The PDK used here is IHP SG13G2 with a modified .lib file: the timing, capacitance and power values were changed, while the .lef, .gds and wire RC files are unchanged. All results below are for the modified .lib, and differ from what the original PDK gives.

==> config.mk <==
export PLATFORM = ihp-sg13g2
export DESIGN_NAME = inst_fetch
export DESIGN_NICKNAME = d
export VERILOG_FILES = /design/src/rtl/inst_fetch.sv
export SDC_FILE = /design/constraint.sdc
export NUM_CORES = 1
export LEC_CHECK = 0
export ABC_AREA = 1
export BUFFER_PORTS_ARGS = -buffer_cell sg13g2_buf_2
export CORE_UTILIZATION = 49
export DETAILED_ROUTE_END_ITERATION = 16
export LIB_FILES = /design/modified/sg13g2_stdcell_typ_1p20V_25C.lib
export PLACE_DENSITY = 0.78
export REMOVE_ABC_BUFFERS = 1
export SETUP_SLACK_MARGIN = 0.02
export SLEW_MARGIN = 30
export SYNTH_ARGS = -nofsm -noshare
export SYNTH_HDL_FRONTEND = slang
export SYNTH_SLANG_ARGS = --single-unit
==> constraint.sdc <==
create_clock -name clk -period 1.47 [get_ports clk]
set_input_delay 0.294 -clock clk [delete_from_list [all_inputs] [get_ports clk]]
set_output_delay 0.294 -clock clk [all_outputs]
set_load 0.005 [all_outputs]
==> src/rtl/inst_fetch.sv <==
// rtl/inst_fetch.sv - LEGv8 instruction fetch stage: PC, IF/ID register, stall/redirect/halt
module inst_fetch #(
   parameter int               WORD      = 64,
   parameter int               INST_SIZE = 32,
   parameter logic [WORD-1:0]  RESET_PC  = '0
) (
   input  logic                 clk,
   input  logic                 rst,
   input  logic                 start,
   input  logic                 halt,
   input  logic                 stall,
   input  logic                 br_taken,
   input  logic [WORD-1:0]      br_target,
   input  logic [INST_SIZE-1:0] inst,
   output logic [WORD-1:0]      pc,
   output logic [WORD-1:0]      if_id_pc,
   output logic [INST_SIZE-1:0] if_id_inst,
   output logic                 if_id_valid,
   output logic [31:0]          fetch_cnt,
   output logic                 align_err,
   output logic                 running
);

   typedef enum logic [1:0] {
      IDLE = 2'd0,
      RUN  = 2'd1,
      HALT = 2'd2
   } state_t;

   state_t state;

   // Fetch FSM: control state, PC and the IF/ID register all move together on one edge
   always_ff @(posedge clk) begin
      if (rst) begin
         state       <= IDLE;
         pc          <= RESET_PC;
         if_id_pc    <= '0;
         if_id_inst  <= '0;
         if_id_valid <= 1'b0;
         fetch_cnt   <= '0;
         align_err   <= 1'b0;
         running     <= 1'b0;
      end else begin
         case (state)
            IDLE: begin
               // halt wins over start so a core told to stop never issues a fetch
               if (halt) begin
                  state   <= HALT;
                  running <= 1'b0;
               end else if (start) begin
                  state   <= RUN;
                  running <= 1'b1;
               end
            end
            RUN: begin
               if (halt) begin
                  state       <= HALT;
                  running     <= 1'b0;
                  if_id_valid <= 1'b0;
                  if_id_inst  <= '0;
               end else if (br_taken) begin
                  // redirect beats stall: the flushed slot is a bubble anyway
                  pc          <= {br_target[WORD-1:2], 2'b00};
                  if_id_valid <= 1'b0;
                  if_id_inst  <= '0;
                  if (br_target[1:0] != 2'b00) begin
                     align_err <= 1'b1;
                  end
               end else if (!stall) begin
                  if_id_pc    <= pc;
                  if_id_inst  <= inst;
                  if_id_valid <= 1'b1;
                  pc          <= pc + WORD'(4);
                  fetch_cnt   <= fetch_cnt + 32'd1;
               end
            end
            HALT: begin
               if_id_valid <= 1'b0;
            end
            default: begin
               state   <= IDLE;
               running <= 1'b0;
            end
         endcase
      end
   end

endmodule

==> ihp-sg13g2_excerpts/config.mk <==
# From ihp-sg13g2/config.mk (excerpt)
# A value set with ?= is a default, which the design's own settings replace.
export DONT_USE_CELLS += \
sg13g2_lgcp_1 \
sg13g2_sighold \
sg13g2_slgcp_1 \
sg13g2_dfrbp_2
export MIN_ROUTING_LAYER    ?= Metal2
export MAX_ROUTING_LAYER    ?= Metal5
==> ihp-sg13g2_excerpts/tech.lef <==
# From ihp-sg13g2/lef/sg13g2_tech.lef (excerpt)
LAYER Metal2
  TYPE ROUTING ;
  DIRECTION VERTICAL ;
  PITCH 0.48 ;
  WIDTH 0.20 ;
END Metal2
LAYER Metal3
  TYPE ROUTING ;
  DIRECTION HORIZONTAL ;
  PITCH 0.42 ;
  WIDTH 0.20 ;
END Metal3
LAYER Metal4
  TYPE ROUTING ;
  DIRECTION VERTICAL ;
  PITCH 0.48 ;
  WIDTH 0.20 ;
END Metal4
LAYER Metal5
  TYPE ROUTING ;
  DIRECTION HORIZONTAL ;
  PITCH 0.42 ;
  WIDTH 0.20 ;
END Metal5
# From ihp-sg13g2/lef/sg13g2_stdcell.lef (excerpt)
SITE CoreSite
  CLASS CORE ;
  SIZE 0.48 BY 3.78 ;
END CoreSite
==> ihp-sg13g2_excerpts/setRC.tcl <==
# From ihp-sg13g2/setRC.tcl (excerpt)
# Resistance in kohm and capacitance in pF, per um of wire. Final timing uses extracted values instead.
set_layer_rc -layer Metal2 -resistance 2.53519E-03 -capacitance 1.69121E-04
set_layer_rc -layer Metal3 -resistance 1.54329E-03 -capacitance 1.82832E-04
set_layer_rc -layer Metal4 -resistance 6.31424E-04 -capacitance 1.66454E-04
set_layer_rc -layer Metal5 -resistance 6.84051E-04 -capacitance 8.57431E-05
set_wire_rc -signal -resistance 2.07259E-03 -capacitance 1.73072E-04
set_wire_rc -clock -resistance 2.48603E-03 -capacitance 1.44812E-04
==> ihp-sg13g2_excerpts/modified/cells.lib <==
/* Modified .lib (not the original IHP SG13G2 values) */
/* Excerpt of the modified library that the flow read. It holds, for a selection of cell families,
   the type with the most total area after synthesis of run 1. Some cells of the worst setup path
   after layout of run 1 are included. Some of that path's arcs have their delay table, with only
   the index points near the path's slews and loads. Where several tables fit an arc's edges, the
   slowest sets its delay; tables that set no delay on this path are left out. The other tables are
   samples, cut to their first index points. Other cells, attributes and tables are omitted. */
/* /design/modified/sg13g2_stdcell_typ_1p20V_25C.lib (modified) */
library (sg13g2_stdcell_typ_1p20V_25C) {
  delay_model : table_lookup;
  capacitive_load_unit (1,pf);
  leakage_power_unit : "1pW";
  time_unit : "1ns";
  voltage_unit : "1V";
  nom_voltage : 1.2;
  power_lut_template (POWER_7x7ds1) {
    variable_1 : input_transition_time;
    variable_2 : total_output_net_capacitance;
  }
  lu_table_template (TIMING_DELAY_7x7ds1) {
    variable_1 : input_net_transition;
    variable_2 : total_output_net_capacitance;
  }
  power_lut_template (passive_POWER_7x1ds1) {
    variable_1 : input_transition_time;
  }
  cell (sg13g2_a21oi_1) {
    area : 9.072;
    cell_leakage_power : 51.5147;
    pin (Y) {
      direction : "output";
      function : "!((A1*A2)+B1)";
      max_capacitance : 0.3;
      internal_power () {
        related_pin : "B1";
        rise_power (POWER_7x7ds1) {
          index_1 ("0.0186, 0.0966");
          index_2 ("0.001, 0.0234");
          values ( \
            "0.00136696, 0.0016397", \
            "0.00133073, 0.00148801" \
          );
        }
      }
    }
    pin (A1) {
      direction : "input";
      capacitance : 0.00280295;
      rise_capacitance : 0.00277691;
      fall_capacitance : 0.00282899;
    }
    pin (A2) {
      direction : "input";
      capacitance : 0.00283603;
      rise_capacitance : 0.00287911;
      fall_capacitance : 0.00279294;
    }
    pin (B1) {
      direction : "input";
      capacitance : 0.00267681;
      rise_capacitance : 0.00274238;
      fall_capacitance : 0.00261124;
    }
  }
  cell (sg13g2_a21oi_2) {
    area : 14.5152;
    pin (Y) {
      direction : "output";
      function : "!((A1*A2)+B1)";
      max_capacitance : 0.6;
      timing () {
        related_pin : "B1";
        timing_sense : negative_unate;
        timing_type : combinational;
        when : "(A1 * !A2)";
        cell_fall (TIMING_DELAY_7x7ds1) {
          index_1 ("0.0186, 0.0966");
          index_2 ("0.001, 0.0468");
          values ( \
            "0.0194394, 0.0716925", \
            "0.0382785, 0.116388" \
          );
        }
      }
    }
    pin (A1) {
      direction : "input";
      capacitance : 0.00540613;
      rise_capacitance : 0.00535504;
      fall_capacitance : 0.0054572;
    }
    pin (A2) {
      direction : "input";
      capacitance : 0.00565466;
      rise_capacitance : 0.00573936;
      fall_capacitance : 0.00556996;
    }
    pin (B1) {
      direction : "input";
      capacitance : 0.0052453;
      rise_capacitance : 0.00537693;
      fall_capacitance : 0.00511366;
    }
  }
  cell (sg13g2_and3_1) {
    area : 12.7008;
    cell_leakage_power : 124.663;
    pin (X) {
      direction : "output";
      function : "(A*B*C)";
      max_capacitance : 0.3;
      timing () {
        related_pin : "A";
        timing_sense : positive_unate;
        timing_type : combinational;
        cell_rise (TIMING_DELAY_7x7ds1) {
          index_1 ("0.0186, 0.0966");
          index_2 ("0.001, 0.0234");
          values ( \
            "0.0890014, 0.163853", \
            "0.120483, 0.19584" \
          );
        }
      }
    }
    pin (A) {
      direction : "input";
      capacitance : 0.00220608;
      rise_capacitance : 0.00219988;
      fall_capacitance : 0.00221226;
    }
    pin (B) {
      direction : "input";
      capacitance : 0.00218754;
      rise_capacitance : 0.00222418;
      fall_capacitance : 0.00215089;
    }
    pin (C) {
      direction : "input";
      capacitance : 0.00219456;
      rise_capacitance : 0.00224165;
      fall_capacitance : 0.00214746;
    }
  }
  cell (sg13g2_buf_1) {
    area : 7.2576;
    cell_leakage_power : 51.849;
    pin (X) {
      direction : "output";
      function : "A";
      max_capacitance : 0.3;
    }
    pin (A) {
      direction : "input";
      capacitance : 0.00224076;
      rise_capacitance : 0.0022698;
      fall_capacitance : 0.00221171;
    }
  }
  cell (sg13g2_buf_8) {
    area : 23.5872;
    pin (X) {
      direction : "output";
      function : "A";
      max_capacitance : 2.4;
      timing () {
        related_pin : "A";
        timing_sense : positive_unate;
        timing_type : combinational;
        cell_fall (TIMING_DELAY_7x7ds1) {
          index_1 ("0.0186, 0.0966, 0.174");
          index_2 ("0.001, 0.1872");
          values ( \
            "0.0434982, 0.088723", \
            "0.0691366, 0.115196", \
            "0.0862065, 0.133759" \
          );
        }
      }
    }
    pin (A) {
      direction : "input";
      capacitance : 0.00848012;
      rise_capacitance : 0.00862176;
      fall_capacitance : 0.00833849;
    }
  }
  cell (sg13g2_dfrbpq_1) {
    area : 48.9888;
    cell_leakage_power : 280.784;
    pin (Q) {
      direction : "output";
      function : "IQ";
      max_capacitance : 0.3;
      timing () {
        related_pin : "CLK";
        timing_sense : non_unate;
        timing_type : rising_edge;
        cell_rise (TIMING_DELAY_7x7ds1) {
          index_1 ("0.0186, 0.0966");
          index_2 ("0.001, 0.0234");
          values ( \
            "0.157875, 0.223772", \
            "0.195822, 0.262299" \
          );
        }
      }
    }
    pin (CLK) {
      direction : "input";
      capacitance : 0.0034344;
      rise_capacitance : 0.00368199;
      fall_capacitance : 0.00314555;
      internal_power () {
        rise_power (passive_POWER_7x1ds1) {
          index_1 ("0.0186, 0.0966");
          values ( \
            "0.0111573, 0.0107671" \
          );
        }
      }
    }
    pin (D) {
      direction : "input";
      capacitance : 0.00176033;
      rise_capacitance : 0.00174782;
      fall_capacitance : 0.00177285;
    }
    pin (RESET_B) {
      direction : "input";
      capacitance : 0.00630746;
      rise_capacitance : 0.00631977;
      fall_capacitance : 0.00629719;
    }
    ff (IQ,IQN) {
      clear : "RESET_B'";
      clocked_on : "CLK";
      next_state : "D";
    }
  }
  cell (sg13g2_inv_1) {
    area : 5.4432;
    cell_leakage_power : 28.9815;
    pin (Y) {
      direction : "output";
      function : "!(A)";
      max_capacitance : 0.3;
    }
    pin (A) {
      direction : "input";
      capacitance : 0.00255203;
      rise_capacitance : 0.00259809;
      fall_capacitance : 0.00250598;
    }
  }
  cell (sg13g2_inv_4) {
    area : 10.8864;
    pin (Y) {
      direction : "output";
      function : "!(A)";
      max_capacitance : 1.2;
      timing () {
        related_pin : "A";
        timing_sense : negative_unate;
        timing_type : combinational;
        cell_fall (TIMING_DELAY_7x7ds1) {
          index_1 ("0.0186, 0.0966");
          index_2 ("0.001, 0.0936, 0.156");
          values ( \
            "0.0113852, 0.05048, 0.0748601", \
            "0.0223862, 0.0823739, 0.108896" \
          );
        }
      }
    }
    pin (A) {
      direction : "input";
      capacitance : 0.00998678;
      rise_capacitance : 0.0101658;
      fall_capacitance : 0.00980762;
    }
  }
  cell (sg13g2_nand2_1) {
    area : 7.2576;
    cell_leakage_power : 34.9356;
    pin (Y) {
      direction : "output";
      function : "!(A*B)";
      max_capacitance : 0.3;
    }
    pin (A) {
      direction : "input";
      capacitance : 0.0024819;
      rise_capacitance : 0.00251777;
      fall_capacitance : 0.00244603;
    }
    pin (B) {
      direction : "input";
      capacitance : 0.00256118;
      rise_capacitance : 0.00266259;
      fall_capacitance : 0.00245977;
    }
  }
  cell (sg13g2_nand3_1) {
    area : 9.072;
    pin (Y) {
      direction : "output";
      function : "!(A*B*C)";
      max_capacitance : 0.3;
      timing () {
        related_pin : "B";
        timing_sense : negative_unate;
        timing_type : combinational;
        cell_fall (TIMING_DELAY_7x7ds1) {
          index_1 ("0.0966, 0.174");
          index_2 ("0.001, 0.0234");
          values ( \
            "0.0737498, 0.20745", \
            "0.0896863, 0.236788" \
          );
        }
      }
    }
    pin (A) {
      direction : "input";
      capacitance : 0.0024766;
      rise_capacitance : 0.00250754;
      fall_capacitance : 0.00244567;
    }
    pin (B) {
      direction : "input";
      capacitance : 0.00258816;
      rise_capacitance : 0.00267882;
      fall_capacitance : 0.0024975;
    }
    pin (C) {
      direction : "input";
      capacitance : 0.00256209;
      rise_capacitance : 0.00266621;
      fall_capacitance : 0.00245796;
    }
  }
  cell (sg13g2_nor2_1) {
    area : 7.2576;
    cell_leakage_power : 67.168;
    pin (Y) {
      direction : "output";
      function : "!(A+B)";
      max_capacitance : 0.3;
      internal_power () {
        related_pin : "B";
        rise_power (POWER_7x7ds1) {
          index_1 ("0.0186, 0.0966, 0.174");
          index_2 ("0.001, 0.0234, 0.039");
          values ( \
            "0.00150292, 0.00178403, 0.00178571", \
            "0.00144679, 0.0016136, 0.0016375", \
            "0.00155047, 0.00159872, 0.00161153" \
          );
        }
      }
    }
    pin (A) {
      direction : "input";
      capacitance : 0.00279743;
      rise_capacitance : 0.00277121;
      fall_capacitance : 0.00282365;
    }
    pin (B) {
      direction : "input";
      capacitance : 0.00268554;
      rise_capacitance : 0.00275335;
      fall_capacitance : 0.00261771;
    }
  }
  cell (sg13g2_nor3_2) {
    area : 16.3296;
    pin (Y) {
      direction : "output";
      function : "!(A+B+C)";
      max_capacitance : 0.6;
      timing () {
        related_pin : "C";
        timing_sense : negative_unate;
        timing_type : combinational;
        cell_fall (TIMING_DELAY_7x7ds1) {
          index_1 ("0.0186, 0.0966");
          index_2 ("0.001, 0.0468");
          values ( \
            "0.0142453, 0.0487752", \
            "0.0282038, 0.0789496" \
          );
        }
      }
    }
    pin (A) {
      direction : "input";
      capacitance : 0.00529891;
      rise_capacitance : 0.0052384;
      fall_capacitance : 0.00535943;
    }
    pin (B) {
      direction : "input";
      capacitance : 0.00529166;
      rise_capacitance : 0.00529014;
      fall_capacitance : 0.00529316;
    }
    pin (C) {
      direction : "input";
      capacitance : 0.0051261;
      rise_capacitance : 0.0052837;
      fall_capacitance : 0.0049685;
    }
  }
  cell (sg13g2_o21ai_1) {
    area : 9.072;
    cell_leakage_power : 50.656;
    pin (Y) {
      direction : "output";
      function : "!((A1+A2)*B1)";
      max_capacitance : 0.3;
      timing () {
        related_pin : "A1";
        timing_sense : negative_unate;
        timing_type : combinational;
        cell_rise (TIMING_DELAY_7x7ds1) {
          index_1 ("0.0186, 0.0966, 0.174");
          index_2 ("0.001, 0.0234");
          values ( \
            "0.0447838, 0.14983", \
            "0.0638834, 0.171541", \
            "0.0763023, 0.190123" \
          );
        }
      }
    }
    pin (A1) {
      direction : "input";
      capacitance : 0.00340527;
      rise_capacitance : 0.00349882;
      fall_capacitance : 0.00331171;
    }
    pin (A2) {
      direction : "input";
      capacitance : 0.00337401;
      rise_capacitance : 0.00356282;
      fall_capacitance : 0.0031852;
    }
    pin (B1) {
      direction : "input";
      capacitance : 0.00324173;
      rise_capacitance : 0.00333262;
      fall_capacitance : 0.00315084;
    }
  }
  cell (sg13g2_tiehi) {
    area : 7.2576;
    cell_leakage_power : 49.3562;
    pin (L_HI) {
      direction : "output";
      function : "1";
    }
  }
  cell (sg13g2_xnor2_1) {
    area : 14.5152;
    cell_leakage_power : 93.4882;
    pin (Y) {
      direction : "output";
      function : "!(A^B)";
      max_capacitance : 0.3;
      timing () {
        related_pin : "A";
        timing_sense : non_unate;
        timing_type : combinational;
        cell_rise (TIMING_DELAY_7x7ds1) {
          index_1 ("0.0186, 0.0966, 0.174");
          index_2 ("0.001, 0.0234, 0.039");
          values ( \
            "0.0489565, 0.167773, 0.248712", \
            "0.073744, 0.196725, 0.277991", \
            "0.0891425, 0.22173, 0.303699" \
          );
        }
      }
    }
    pin (A) {
      direction : "input";
      capacitance : 0.00477852;
      rise_capacitance : 0.00480673;
      fall_capacitance : 0.00475031;
    }
    pin (B) {
      direction : "input";
      capacitance : 0.00432506;
      rise_capacitance : 0.00434317;
      fall_capacitance : 0.00430696;
    }
  }
}
The following results are with the modified .lib, not the original.
* Word-level counts from Yosys, hierarchy flattened
Cells that the tools add are included.
** Storage, ports and cells
- Output and inout bits :: 195
- Logic and storage cells :: 47
- Register bits :: 197
- Bits of input ports :: 102
** Cells by class
- Multiplexer cells :: 17
- Bitwise logic cells :: 4
- Reduce and logical (&&, ||, !) cells :: 9
- Equal/unequal tests :: 7
- Add/subtract/negate cells :: 2
** Operators by type and width (number)
- 64-bit two-way mux :: 2
- 32-bit two-way mux :: 3
- 64-bit by 3-bit adder with 64-bit output, second input constant :: 1
- 32-bit by 1-bit adder with 32-bit output, second input constant :: 1
- 4-bit AND reduction :: 2
- 1-bit two-way mux :: 6
- 2-bit two-way mux :: 3
- 2-bit case mux with 3 select lines :: 1
- 3-bit AND reduction :: 2
- 4-bit inequality test, second input constant :: 1
- 1-bit inverter :: 4
- 2-bit AND reduction :: 2
- 2-bit nonzero test :: 2
- 3-bit by 2-bit inequality test with 1-bit output, second input constant :: 1
- 3-bit inequality test, second input constant :: 1
- 1-bit case mux with 3 select lines :: 1
- 2-bit by 1-bit == test with 1-bit output, second input constant :: 1
- 2-bit == test, second input constant :: 1
- 2-bit zero test :: 1
- 2-bit by 1-bit inequality test with 1-bit output, second input constant :: 1
- 2-bit inequality test, second input constant :: 1
- 1-bit case mux with 2 select lines :: 1

* Depth between registers and ports, before layout
Gate-level depths: netlist of run 1.
- Depth in word-level cells :: 4
- Gate-level depth with buffers :: 22

* Worst setup path after synthesis of run 1
Ideal clock, no wire load.
- Path kind :: input-to-reg
- Start point :: input port halt
- End point :: register fetch_cnt[28]
- Arrival time :: 1332 ps
- Setup slack :: 14 ps
- Cell stages on the path :: 22
- Buffers on the path :: 0
- Setup time :: 124 ps
- Path through :: nor2_1 inv_1 nor2_1 inv_1 nor2_2 nand2_2 nor2_2 inv_1 nor2b_2 nand2_1 inv_1 nand2_2 nor2_2 nand3_1 nor2b_1 nand2_2 nor2_2 nand2_1 inv_1 and3_1 nor2_1 nor3_1
** Between the ends
- Longest elaborated chain between the ends :: 2
** RTL lines
- from (decl) :: RTL line 10 : input logic halt,
- 1-bit inverter (no line)
- 4-bit AND reduction (no line)
- to (signal assigned) :: RTL line 74 : fetch_cnt <= fetch_cnt + 32'd1;
- to (decl) :: RTL line 19 : output logic [31:0] fetch_cnt,
No other way between the ends.
A chain may end at the register's enable or synchronous reset.

* Worst setup path in the final report of run 1
- Start point :: register pc[3]
- End point :: register pc[56]
** Between the ends
- Longest elaborated chain between the ends :: 3
** RTL lines
- from (decl) :: RTL line 15 : output logic [WORD-1:0] pc,
- from (signal assigned) :: RTL line 63 : pc <= {br_target[WORD-1:2], 2'b00};
- from (signal assigned) :: RTL line 73 : pc <= pc + WORD'(4);
- 64-bit by 3-bit adder with 64-bit output :: RTL line 73
- 64-bit two-way mux :: RTL line 69 : end else if (!stall) begin
- 64-bit two-way mux :: RTL line 61 : end else if (br_taken) begin
No other way between the ends. The select of a mux whose other input is x is not followed.

* Cells and area after synthesis of run 1, for the excerpt's cell types
** Instances and area
- dfrbpq_1 :: number 192, area 9405.8 um^2
- a21oi_1 :: number 196, area 1778.1 um^2
- nor2_1 :: number 196, area 1422.5 um^2
- inv_1 :: number 165, area 898.1 um^2
- o21ai_1 :: number 84, area 762.0 um^2
- buf_1 :: number 77, area 558.8 um^2
- nand2_1 :: number 76, area 551.6 um^2
- xnor2_1 :: number 19, area 275.8 um^2
- nor3_2 :: number 7, area 114.3 um^2
- nand3_1 :: number 12, area 108.9 um^2
- and3_1 :: number 3, area 38.1 um^2
- tiehi :: number 1, area 7.3 um^2
- types not in the excerpt (17) :: number 219, area 2240.3 um^2
- total :: number 1247, area 18161.6 um^2

* Cell delays on the worst setup path of the routed design of run 1
Loads are pin plus wire capacitance. Wire resistance can move a delay away from a plain table lookup.
** Start of the path
- Path kind :: reg-to-reg
- Clock arrival at the launching flip-flop :: 0.2412 ns
** Arc by arc
- dfrbpq_1 :: arc CLK to Q, transitions rise to rise, input wire delay 0.0000 ns, input slew 0.0204 ns, fanout 2, load 0.0101 pF, arc delay 0.1854 ns
- nand2_2 :: arc B to Y, transitions rise to fall, input wire delay 0.0002 ns, input slew 0.0509 ns, fanout 2, load 0.0113 pF, arc delay 0.0624 ns
- nor4_2 :: arc D to Y, transitions fall to rise, input wire delay 0.0002 ns, input slew 0.0449 ns, fanout 2, load 0.0087 pF, arc delay 0.0762 ns
- nand3_1 :: arc A to Y, transitions rise to fall, input wire delay 0.0001 ns, input slew 0.0861 ns, fanout 1, load 0.0044 pF, arc delay 0.0822 ns
- buf_2 :: arc A to X, transitions fall to fall, input wire delay 0.0000 ns, input slew 0.0651 ns, fanout 2, load 0.0145 pF, arc delay 0.0695 ns
- nor4_2 :: arc D to Y, transitions fall to rise, input wire delay 0.0004 ns, input slew 0.0244 ns, fanout 2, load 0.0094 pF, arc delay 0.0746 ns
- nand2_2 :: arc A to Y, transitions rise to fall, input wire delay 0.0001 ns, input slew 0.0942 ns, fanout 2, load 0.0116 pF, arc delay 0.0706 ns
- nor4_2 :: arc D to Y, transitions fall to rise, input wire delay 0.0002 ns, input slew 0.0530 ns, fanout 3, load 0.0182 pF, arc delay 0.1152 ns
- nand3_1 :: arc B to Y, transitions rise to fall, input wire delay 0.0003 ns, input slew 0.1354 ns, fanout 1, load 0.0032 pF, arc delay 0.0956 ns
- buf_2 :: arc A to X, transitions fall to fall, input wire delay 0.0000 ns, input slew 0.0595 ns, fanout 2, load 0.0120 pF, arc delay 0.0655 ns
- nor3_2 :: arc C to Y, transitions fall to rise, input wire delay 0.0001 ns, input slew 0.0219 ns, fanout 4, load 0.0208 pF, arc delay 0.0888 ns
- buf_2 :: arc A to X, transitions rise to rise, input wire delay 0.0006 ns, input slew 0.1044 ns, fanout 1, load 0.0128 pF, arc delay 0.0789 ns
- inv_4 :: arc A to Y, transitions rise to fall, input wire delay 0.0002 ns, input slew 0.0274 ns, fanout 2, load 0.0170 pF, arc delay 0.0197 ns
- buf_8 :: arc A to X, transitions fall to fall, input wire delay 0.0003 ns, input slew 0.0140 ns, fanout 2, load 0.0169 pF, arc delay 0.0458 ns
- nor3_2 :: arc B to Y, transitions fall to rise, input wire delay 0.0003 ns, input slew 0.0149 ns, fanout 1, load 0.0112 pF, arc delay 0.0707 ns
- nor3_2 :: arc C to Y, transitions rise to fall, input wire delay 0.0002 ns, input slew 0.0730 ns, fanout 1, load 0.0097 pF, arc delay 0.0326 ns
- nor3_2 :: arc B to Y, transitions fall to rise, input wire delay 0.0001 ns, input slew 0.0303 ns, fanout 1, load 0.0077 pF, arc delay 0.0639 ns
- a21oi_2 :: arc B1 to Y, transitions rise to fall, input wire delay 0.0001 ns, input slew 0.0544 ns, fanout 1, load 0.0044 pF, arc delay 0.0328 ns
- nor2_1 :: arc B to Y, transitions fall to rise, input wire delay 0.0000 ns, input slew 0.0492 ns, fanout 1, load 0.0026 pF, arc delay 0.0351 ns
** At the end point
- Arrival time :: 1.6100 ns
- Data required time :: 1.5947 ns
- Setup slack :: -0.0153 ns

The following results are with the modified .lib, not the original.
==> flow_metrics.py, run 1 <==
metrics = {
    "run_status": {
        "status": "finished with violations",
        "failed_checks": "max-fanout violations, negative setup slack",
    },
    "logic_synthesis": {
        "synth-seq-area-share_pct": 51.8,
        "synth.lib_cells_used.distinct": 29,
        "post_synth_inst_count": 1247,
        "syn_area_per_cell_sq_um": 14.6,
        "yosysWarningCount": 1,
        "post_synth_instance_area_sq_mm": 0.0182,
        "postSynthRegisterBits": 192,
    },
    "cts": {
        "post_cts_hold_buffer_count": 0,
        "htreeDepth": 5,
        "cts_buffers": 49,
        "cts-root-buf": "buf_8",
        "numClockSinks": 192,
        "worstSkewPairLatency_ns": 0.24,
        "cts.reportedPaths.clkPinSlew_ns": 0.02,
        "cts_tree": "built",
        "cts-root-to-sink-buffers": 3,
    },
    "setup_path": {
        "r2r_start": "pc[3]",
        "cpLargestDelayFamily": "simple AND/OR/NAND/NOR gates",
        "worstPathRequired_ns": 1.59,
        "cp-end-kind": "flop",
        "worst_ep_arrival_time_ns": 1.61,
        "startpoint_type": "flop",
        "worst-path-buf-inv": 5,
        "critPathLaunch": "pc[3]",
        "cp_dominant_cell_by_count": "nor3_2",
        "worst_path_largest_cell_delay_ns": 0.19,
        "timing.setup.critical_path_class": "reg2reg",
        "cp_cell_sequence": "nand2_2 > nor4_2 > nand3_1 > buf_2 > nor4_2 > nand2_2 > nor4_2 > nand3_1 > buf_2 > nor3_2 > buf_2 > inv_4 > buf_8 > nor3_2 > nor3_2 > nor3_2 > a21oi_2 > nor2_1",
        "path_max_fanout": 4,
        "crit_slowest_cell": "dfrbpq_1",
    },
    "timing": {
        "setup_viol": 1,
        "timing.final.crit_period_ns": 1.49,
        "period_share_pct": 101,
        "relSlewSlack_pct": 92.4,
        "report.final.slew_viol_count": 0,
        "whs_ns": 0.181,
        "pins_over_their_fanout_limit": 1,
        "final.setup_skew_ns": 0.00393,
        "max_clock_freq_mhz": 673,
        "unrepaired_setup_endpoints_after_global_routing": "true",
        "layout_setup_ws_ns": -0.0153,
        "setup_tns_ns": -0.0153,
        "hold_viol_final": 0,
        "tightestPinTransition_ns": 0.191,
    },
    "detailed_routing": {
        "metal4RoutedLength_mm": 1.49,
        "avgViaCountPerCell": 5.33,
        "detail-route-antenna-nets": 0,
        "drt_pass1_iterations": 5,
        "drt-metal2-wl_mm": 23.5,
        "wirelength_mm": 46.0,
        "post-route-drc-count": 0,
        "detail_route.wl_per_cell_um": 24.3,
        "routed-via-count": 10100,
        "metal3WireLength_mm": 21.0,
        "detailedRoute.firstIterationViolations": 747,
    },
    "floorplanning": {
        "die_width_um": 228,
        "core_area_sq_mm": 0.0363,
        "placement_rows": 50,
        "die_h_um": 228,
        "die-area_sq_mm": 0.0518,
        "floorplan.initialDensity_pct": 50.1,
        "boundaryPins": 297,
        "taps": 0,
    },
    "global_routing": {
        "grt_start_max_net_pins": 17,
        "gr-usage-all-layers_pct": 11.4,
        "number_of_antenna_violations_at_the_first_check_in_global_routing": 0,
        "grt_first_pass_wirelength_mm": 68.6,
        "vias_in_the_first_global_route": 10100,
        "grt_remaining_overflow": 0,
    },
    "layout": {
        "fillerInstances": 1807,
        "layout.cells.most_common_list": "buf_2 (318), tiehi (192), dfrbpq_1 (188)",
        "design.final.nets": 2000,
        "stdcell_count": 1896,
        "area_growth_pct": 37.6,
        "most_common_cell_after_layout_fill_and_taps_aside": "buf_2",
        "diodes_inserted": 0,
        "drive_above_1_share_pct": 25.2,
    },
    "placed_design": {
        "hpwlAfterDp_mm": 36.8,
        "placement.io_buffers": 292,
        "globalplace.congestion": 0.589,
        "placed_cells": 1820,
        "post-place-ws_ns": -0.0804,
    },
    "pwr": {
        "netSwitchingPower_w": 0.00210,
        "worst_ir_drop_vdd_mv": 13.5,
        "clockPowerShare_pct": 36.9,
        "report.power.total_w": 0.0124,
        "power_switching_share_pct": 17.0,
        "cellPowerDensity_mw_per_mm2": 495,
        "leakagePower_nw": 619,
        "cell_internal_pwr_w": 0.0103,
        "combinational_fraction_of_design_power_pct": 4.1,
        "seq_power_share_pct": 59.0,
    },
    "worst_hold_path": {
        "hp-start": "start",
        "min-delay-path-class": "in2reg",
    },
    "flow_run": {
        "max_cap_violations": 0,
    },
}
## registers in the layout, indices dropped and copies added, names as in the netlist
register / flops
if_id_pc: 62
pc: 62
align_err: 1
if_id_valid: 1
state: 2
fetch_cnt: 32
if_id_inst: 32
## synthesized netlist by cell type (all sizes together)
| cell | instances | area, sq um |
|---|---|---|
| a21oi | 196 | 1780 |
| a221oi | 10 | 145 |
| a22oi | 14 | 152 |
| and2 | 2 | 18.1 |
| and3 | 3 | 38.1 |
| and4 | 1 | 14.5 |
| buf | 78 | 573 |
| dfrbpq | 192 | 9410 |
| inv | 165 | 898 |
| nand2 | 84 | 639 |
| nand2b | 3 | 32.7 |
| nand3 | 12 | 109 |
| nand3b | 2 | 25.4 |
| nand4 | 6 | 65.3 |
| nor2 | 207 | 1540 |
| nor2b | 41 | 394 |
| nor3 | 109 | 1040 |
| nor4 | 17 | 240 |
| o21ai | 84 | 762 |
| tiehi | 1 | 7.26 |
| tielo | 1 | 7.26 |
| xnor2 | 19 | 276 |
## worst register-to-register path, stage by stage, from the launching register on
cell	delay (ns)
dfrbpq_1	0.19
nand2_2	0.06
nor4_2	0.08
nand3_1	0.08
buf_2	0.07
nor4_2	0.08
nand2_2	0.07
nor4_2	0.12
nand3_1	0.10
buf_2	0.07
nor3_2	0.09
buf_2	0.08
inv_4	0.02
buf_8	0.05
nor3_2	0.07
nor3_2	0.03
nor3_2	0.06
a21oi_2	0.03
nor2_1	0.04
## kinds of logic (layout without fill, tap and decap cells)
| group | Yosys count | count (layout) | share of synthesized area [%] |
|---|---|---|---|
| compound gates | 304 | 304 | 15.6 |
| xor+xnor | 19 | 19 | 1.52 |
| buf+inv | 243 | 698 | 8.10 |
| flops | 192 | 192 | 51.8 |
| other cells | 2 | 196 | 0.0799 |
| simple gates | 487 | 487 | 22.9 |
## power groups by stage
stage               registers (W)  clock network (W)  logic (W)
finish                    0.00729            0.00457   0.000508
global route              0.00729            0.00483   0.000571
CTS                       0.00729            0.00463   0.000489
detailed placement        0.00733                  0   0.000486
global placement          0.00733                  0   0.000479
floorplan                 0.00733                  0   0.000192
## area by class of cell
type / count / area [sq um] / share of cell area, %
repair buffers: 484 / 4150 / 16.6
multi-input cells: 810 / 7590 / 30.4
tie cells: 196 / 1420 / 5.69
clock buffers: 49 / 1500 / 6.02
inverters: 165 / 913 / 3.65
flip-flops and latches: 192 / 9410 / 37.7
## worst paths after layout
kind / cells past startpoint / endpoint / slack [ns]
setup / recovery: 18 / pc[56] / -0.02
hold / removal: 3 / state[0] / 0.18
hold reg to reg: 2 / if_id_inst[6] / 0.27
setup reg to reg: 18 / pc[56] / -0.02
## metrics by stage
stage	util (%)	cell area [sq um]
4_1_cts	67.5	24500
2_1_floorplan	-	19000
5_1_grt	68.9	25000
6_report	68.9	25000
3_5_place_dp	63.1	22900
3_3_place_gp	63.1	22900
## routing by layer
metal / GRT usage (%) / vias up / share of wire [%]
Metal4: 0.304 / 2 / 3.2
Metal5: 0 / - / 0.039
Metal3: 18.8 / 239 / 46
Metal1: - / 5360 / -
Metal2: 27.2 / 4502 / 51
## timing repair
item,CTS,global route
setup buffers,9,21
gates cloned,0,0
setup endpoints to repair,20,43
gates resized for setup,8,73
pin swaps,6,25
No activity file was read; power rests on OpenSTA's default activity.
==> run 2: changes to the inputs <==
--- a/config.mk
+++ b/config.mk
@@ -10,7 +10,7 @@
 export CORE_UTILIZATION = 49
 export DETAILED_ROUTE_END_ITERATION = 16
 export LIB_FILES = /design/modified/sg13g2_stdcell_typ_1p20V_25C.lib
-export PLACE_DENSITY = 0.78
+export PLACE_DENSITY = 0.79
 export REMOVE_ABC_BUFFERS = 1
 export SETUP_SLACK_MARGIN = 0.02
 export SLEW_MARGIN = 30
The following results are with the modified .lib, not the original.
==> run 2 against run 1 <==
Compared with the run above: the flow still finishes with violations (max-fanout violations, negative setup slack); non-clock buffer count is 8 higher; largest power group unchanged; largest cell class unchanged; clock power hardly changed; cell area is 0.61% higher; setup slack worse by 0.046 ns; cell count is 0.42% higher.
==> flow_metrics.py, run 2 (same netlist as run 1, synthesis figures left out) <==
metrics = {
    "pwr": {
        "worst_ir_drop_vdd_mv": 6.66,
        "report.power.total_w": 0.0124,
        "leakagePower_nw": 612,
        "cellPowerDensity_mw_per_mm2": 493,
    },
    "timing": {
        "hold_viol_final": 0,
        "report.final.slew_viol_count": 0,
        "unrepaired_setup_endpoints_after_global_routing": "true",
        "relSlewSlack_pct": 92.2,
        "max_clock_freq_mhz": 653,
        "timing.final.crit_period_ns": 1.53,
        "period_share_pct": 104,
        "tightestPinTransition_ns": 0.197,
        "pins_over_their_fanout_limit": 1,
        "setup_viol": 12,
        "layout_setup_ws_ns": -0.0612,
        "final.setup_skew_ns": 0.0124,
    },
    "run_status": {
        "status": "finished with violations",
        "failed_checks": "max-fanout violations, negative setup slack",
    },
    "detailed_routing": {
        "wirelength_mm": 46.8,
        "routed-via-count": 10200,
        "detailedRoute.firstIterationViolations": 652,
        "post-route-drc-count": 0,
        "drt_pass1_iterations": 5,
        "detail_route.wl_per_cell_um": 24.6,
        "detail-route-antenna-nets": 0,
        "avgViaCountPerCell": 5.38,
    },
    "layout": {
        "drive_above_1_share_pct": 25.4,
        "reg.largest.list": "if_id_pc x62, pc x62",
        "diodes_inserted": 0,
        "post-route-cell-area_sq_mm": 0.0251,
        "stdcell_count": 1904,
        "design.final.nets": 2008,
        "post-route-util_pct": 69.3,
        "most_common_cell_after_layout_fill_and_taps_aside": "buf_2",
        "layout.cells.most_common_list": "buf_2 (312), tiehi (192), dfrbpq_1 (186)",
        "area_growth_pct": 38.4,
    },
    "placed_design": {
        "post-place-ws_ns": -0.102,
        "hpwlAfterDp_mm": 36.8,
        "globalplace.congestion": 0.575,
        "dpl-instance-area_sq_mm": 0.0229,
        "placement.io_buffers": 292,
        "placed_cells": 1819,
    },
    "cts": {
        "post_cts_hold_buffer_count": 0,
        "numClockSinks": 192,
        "cts_buffers": 49,
        "cts_tree": "built",
        "cts-root-to-sink-buffers": 3,
        "worstSkewPairLatency_ns": 0.25,
        "cts.reportedPaths.clkPinSlew_ns": 0.02,
        "htreeDepth": 5,
        "cts-root-buf": "buf_8",
    },
    "floorplanning": {
        "floorplan.initialDensity_pct": 50.1,
        "die_width_um": 228,
        "die-area_sq_mm": 0.0518,
        "placement_rows": 50,
        "boundaryPins": 297,
        "die_h_um": 228,
        "taps": 0,
        "core_area_sq_mm": 0.0363,
    },
    "setup_path": {
        "startpoint_type": "flop",
        "cpLargestDelayFamily": "simple AND/OR/NAND/NOR gates",
        "cp_dominant_cell_by_count": "nor4_2",
        "worst_path_largest_cell_delay_ns": 0.19,
        "worstPathRequired_ns": 1.61,
        "worst-r2r-setup-slack_ns": -0.06,
        "worst_ep_arrival_time_ns": 1.67,
        "crit_slowest_cell": "dfrbpq_2",
        "cp-end-kind": "flop",
        "timing.setup.critical_path_class": "reg2reg",
        "worst-path-buf-inv": 3,
        "cp_cell_sequence": "nand2_2 > nor4_2 > nand3_1 > buf_2 > nor4_2 > nand2_2 > buf_1 > buf_4 > nor4_2 > nand2_2 > nor4_2 > nand2_2 > nor4_2 > nor2b_1 > nor3_2 > nor2b_1 > nor2b_1 > nor2b_1",
        "path_max_fanout": 6,
    },
    "global_routing": {
        "gr-usage-all-layers_pct": 11.4,
        "grt_first_pass_wirelength_mm": 69.4,
        "number_of_antenna_violations_at_the_first_check_in_global_routing": 0,
        "vias_in_the_first_global_route": 10300,
        "grt_remaining_overflow": 0,
        "grt_start_max_net_pins": 17,
    },
    "flow_run": {
        "max_cap_violations": 0,
    },
    "worst_hold_path": {
        "min-delay-path-class": "in2reg",
    },
}
run 2: changes by cell type in the layout (fill, tap and decap cells not counted), sizes merged:
cell / delta
buf: +8
run 2: layer usage:
metal   track usage, %  routed length (um)  up-vias
Metal5               0                  10        -
Metal4           0.220                1650        4
Metal3            18.6               21000      285
Metal2            27.9               24100     4583
Metal1               -                   -     5362
run 2: cell type report:
cell class	instances	area [sq um]
clock buffer	49	1500
sequential	192	9420
inverter	165	913
timing repair buffer	492	4220
fill	1812	11100
multi-input combinational	810	7660
tie	196	1420
run 2: timing repair:
item	4_1_cts	5_1_grt
endpoints found under the setup margin	21	45
setup buffers	12	25
pin swaps	4	19
gates resized for setup	11	83
run 2: worst paths after layout:
path / depth (start not counted) / start / to
setup / recovery: 18 / pc[2] / pc[52]
hold / removal: 3 / halt / state[1]
setup reg to reg: 18 / pc[2] / pc[52]
hold reg to reg: 2 / if_id_inst[2] / if_id_inst[2]
run 2: stage by stage:
stage               setup TNS, ns  hold WS [ns]
floorplan                  -56.65         0.258
global placement           -0.137         0.261
detailed placement         -0.864         0.263
CTS                      -0.00198         0.170
global route                -3.35         0.159
finish                     -0.242         0.185
run 2: power breakdown:
part	switching [W]	internal, W	total, W
registers	0.0000332	0.00726	0.00729
logic	0.000342	0.000172	0.000514
clock network	0.00175	0.00284	0.00459
run 2: tightest hold or removal path, stage by stage:
cell,delay [ns]
buf_2,0.05
nor2_2,0.03
nor3_1,0.02
==> run 3: changes to the inputs <==
--- a/config.mk
+++ b/config.mk
@@ -12,8 +12,7 @@
 export LIB_FILES = /design/modified/sg13g2_stdcell_typ_1p20V_25C.lib
 export PLACE_DENSITY = 0.79
 export REMOVE_ABC_BUFFERS = 1
-export SETUP_SLACK_MARGIN = 0.02
-export SLEW_MARGIN = 30
+export SETUP_SLACK_MARGIN = 0.2
 export SYNTH_ARGS = -nofsm -noshare
 export SYNTH_HDL_FRONTEND = slang
 export SYNTH_SLANG_ARGS = --single-unit
The following results are with the modified .lib, not the original.
==> run 3 against run 2 <==
Compared with the run above: the flow still finishes with violations (max-fanout violations, negative setup slack); clock-buffer cell count is the same; power up 0.46%; fmax up 0.35%; sequential share of layout area decreased by 2.4 points; via count increased by 7.8%; register-to-register slack about the same; cell area grew 6.9%; combinational power up 8.8%; die area unchanged; hold slack improved by 0.0028 ns; clock power hardly changed; setup slack improved by 0.0054 ns.
==> flow_metrics.py, run 3 (same netlist as run 1, synthesis figures left out) <==
metrics = {
    "timing": {
        "relSlewSlack_pct": 92.8,
        "period_share_pct": 104,
        "pins_over_their_fanout_limit": 1,
        "unrepaired_setup_endpoints_after_global_routing": "true",
        "setup_viol": 16,
        "final.setup_skew_ns": 0.00707,
        "max_clock_freq_mhz": 655,
        "report.final.slew_viol_count": 0,
        "tightestPinTransition_ns": 0.182,
        "layout_setup_ws_ns": -0.0558,
        "hold_viol_final": 0,
        "timing.final.crit_period_ns": 1.53,
    },
    "run_status": {
        "failed_checks": "max-fanout violations, negative setup slack",
        "status": "finished with violations",
    },
    "setup_path": {
        "startpoint_type": "flop",
        "timing.setup.critical_path_class": "reg2reg",
        "path_max_fanout": 4,
        "cp_cell_sequence": "inv_1 > nor3_1 > inv_1 > nor2_1 > nand3_1 > nor4_2 > buf_2 > nand2_2 > nor4_2 > buf_2 > buf_1 > nand4_1 > buf_1 > nor2b_1 > nor3_2 > nor2b_2 > nor2_2 > nor2_1",
        "worst_path_largest_cell_delay_ns": 0.19,
        "cp-end-kind": "flop",
        "worstPathRequired_ns": 1.59,
        "worst-path-buf-inv": 6,
        "worst_ep_arrival_time_ns": 1.65,
        "cpLargestDelayFamily": "simple AND/OR/NAND/NOR gates",
        "crit_slowest_cell": "dfrbpq_1",
    },
    "cts": {
        "cts_buffers": 49,
        "cts-root-buf": "buf_8",
        "numClockSinks": 192,
        "post_cts_hold_buffer_count": 0,
        "cts-root-to-sink-buffers": 3,
        "htreeDepth": 5,
        "cts_tree": "built",
        "cts.reportedPaths.clkPinSlew_ns": 0.02,
        "worstSkewPairLatency_ns": 0.25,
    },
    "global_routing": {
        "grt_start_max_net_pins": 17,
        "gr-usage-all-layers_pct": 12.1,
        "number_of_antenna_violations_at_the_first_check_in_global_routing": 0,
        "vias_in_the_first_global_route": 10800,
        "grt_remaining_overflow": 0,
        "grt_first_pass_wirelength_mm": 73.5,
    },
    "floorplanning": {
        "die-area_sq_mm": 0.0518,
        "die_h_um": 228,
        "core_area_sq_mm": 0.0363,
        "placement_rows": 50,
        "floorplan.initialDensity_pct": 50.1,
        "boundaryPins": 297,
        "die_width_um": 228,
        "taps": 0,
    },
    "detailed_routing": {
        "detail-route-antenna-nets": 0,
        "post-route-drc-count": 0,
        "drt_pass1_iterations": 4,
        "metal3WireLength_mm": 21.9,
        "wirelength_mm": 50.9,
        "routed-via-count": 11000,
        "drt-metal2-wl_mm": 26.5,
        "metal4RoutedLength_mm": 2.55,
        "avgViaCountPerCell": 5.47,
        "detailedRoute.firstIterationViolations": 779,
        "top_layer": "Metal4",
        "detail_route.wl_per_cell_um": 25.3,
    },
    "layout": {
        "stdcell_count": 2015,
        "post-route-util_pct": 74.1,
        "post-route-cell-area_sq_mm": 0.0269,
        "design.final.nets": 2119,
        "reg.largest.list": "if_id_pc x62, pc x62",
        "drive_above_1_share_pct": 33.0,
        "area_growth_pct": 48.1,
        "multi_input_comb_area_sq_mm": 0.00812,
        "layout.cells.most_common_list": "buf_2 (370), buf_1 (211), tiehi (192)",
        "most_common_cell_after_layout_fill_and_taps_aside": "buf_2",
        "register_area_sq_mm": 0.00942,
        "diodes_inserted": 0,
        "fillerInstances": 1623,
    },
    "worst_hold_path": {
        "min-delay-path-class": "in2reg",
    },
    "placed_design": {
        "placement.io_buffers": 292,
        "post-place-ws_ns": -0.102,
        "globalplace.congestion": 0.575,
        "placed_cells": 1819,
        "dpl-instance-area_sq_mm": 0.0229,
        "hpwlAfterDp_mm": 36.8,
    },
    "flow_run": {
        "max_cap_violations": 0,
    },
    "pwr": {
        "worst_ir_drop_vdd_mv": 8.24,
        "leakagePower_nw": 545,
        "cellPowerDensity_mw_per_mm2": 463,
    },
}
## run 3: worst reg2reg max path: stages, from the launching register on
cell and delay (ns):
dfrbpq_1 0.19, inv_1 0.06, nor3_1 0.09, inv_1 0.05, nor2_1 0.07, nand3_1 0.16
nor4_2 0.08, buf_2 0.08, nand2_2 0.05, nor4_2 0.06, buf_2 0.08, buf_1 0.06
nand4_1 0.12, buf_1 0.08, nor2b_1 0.05, nor3_2 0.06, nor2b_2 0.02, nor2_2 0.03
nor2_1 0.02
## run 3: routing by layer
metal	global-route usage [%]	up-vias
Metal4	0.228	0
Metal5	0	-
Metal3	19.0	443
Metal2	30.3	4989
Metal1	-	5599
## run 3: timing repair
item / 4_1_cts / 5_1_grt
setup buffers: 107 / 40
endpoints found under the setup margin: 55 / 83
gates resized for setup: 107 / 194
pin swaps: 36 / 61
## run 3: path summary, 6_finish.rpt
kind | slack [ns] | start | depth (start not counted) | end
min reg2reg | 0.27 | if_id_inst[2] | 2 | if_id_inst[2]
max | -0.06 | pc[25] | 18 | pc[51]
min | 0.19 | start | 3 | state[0]
max reg2reg | -0.06 | pc[25] | 18 | pc[51]
## run 3: power breakdown
group | switching [W] | internal, W
logic | 0.000366 | 0.000193
registers | 0.0000332 | 0.00726
clock network | 0.00176 | 0.00284
total | 0.00216 | 0.0103
## run 3: layout make-up
type / instances / share of cell area, %
Sequential cell: 192 / 35.0
Clock buffer: 49 / 5.59
Timing Repair Buffer: 603 / 20.3
Tie cell: 196 / 5.29
Multi-Input combinational cell: 810 / 30.2
Inverter: 165 / 3.54
## run 3: through the flow
stage | hold WS, ns | TNS (ns) | power [W]
6_report | 0.187 | -0.344 | 0.0125
5_1_grt | 0.171 | -4.72 | 0.0128
4_1_cts | 0.170 | 0 | 0.0124
3_5_place_dp | 0.263 | -0.864 | 0.00782
3_3_place_gp | 0.261 | -0.137 | 0.00781
2_1_floorplan | 0.258 | -56.65 | 0.00752
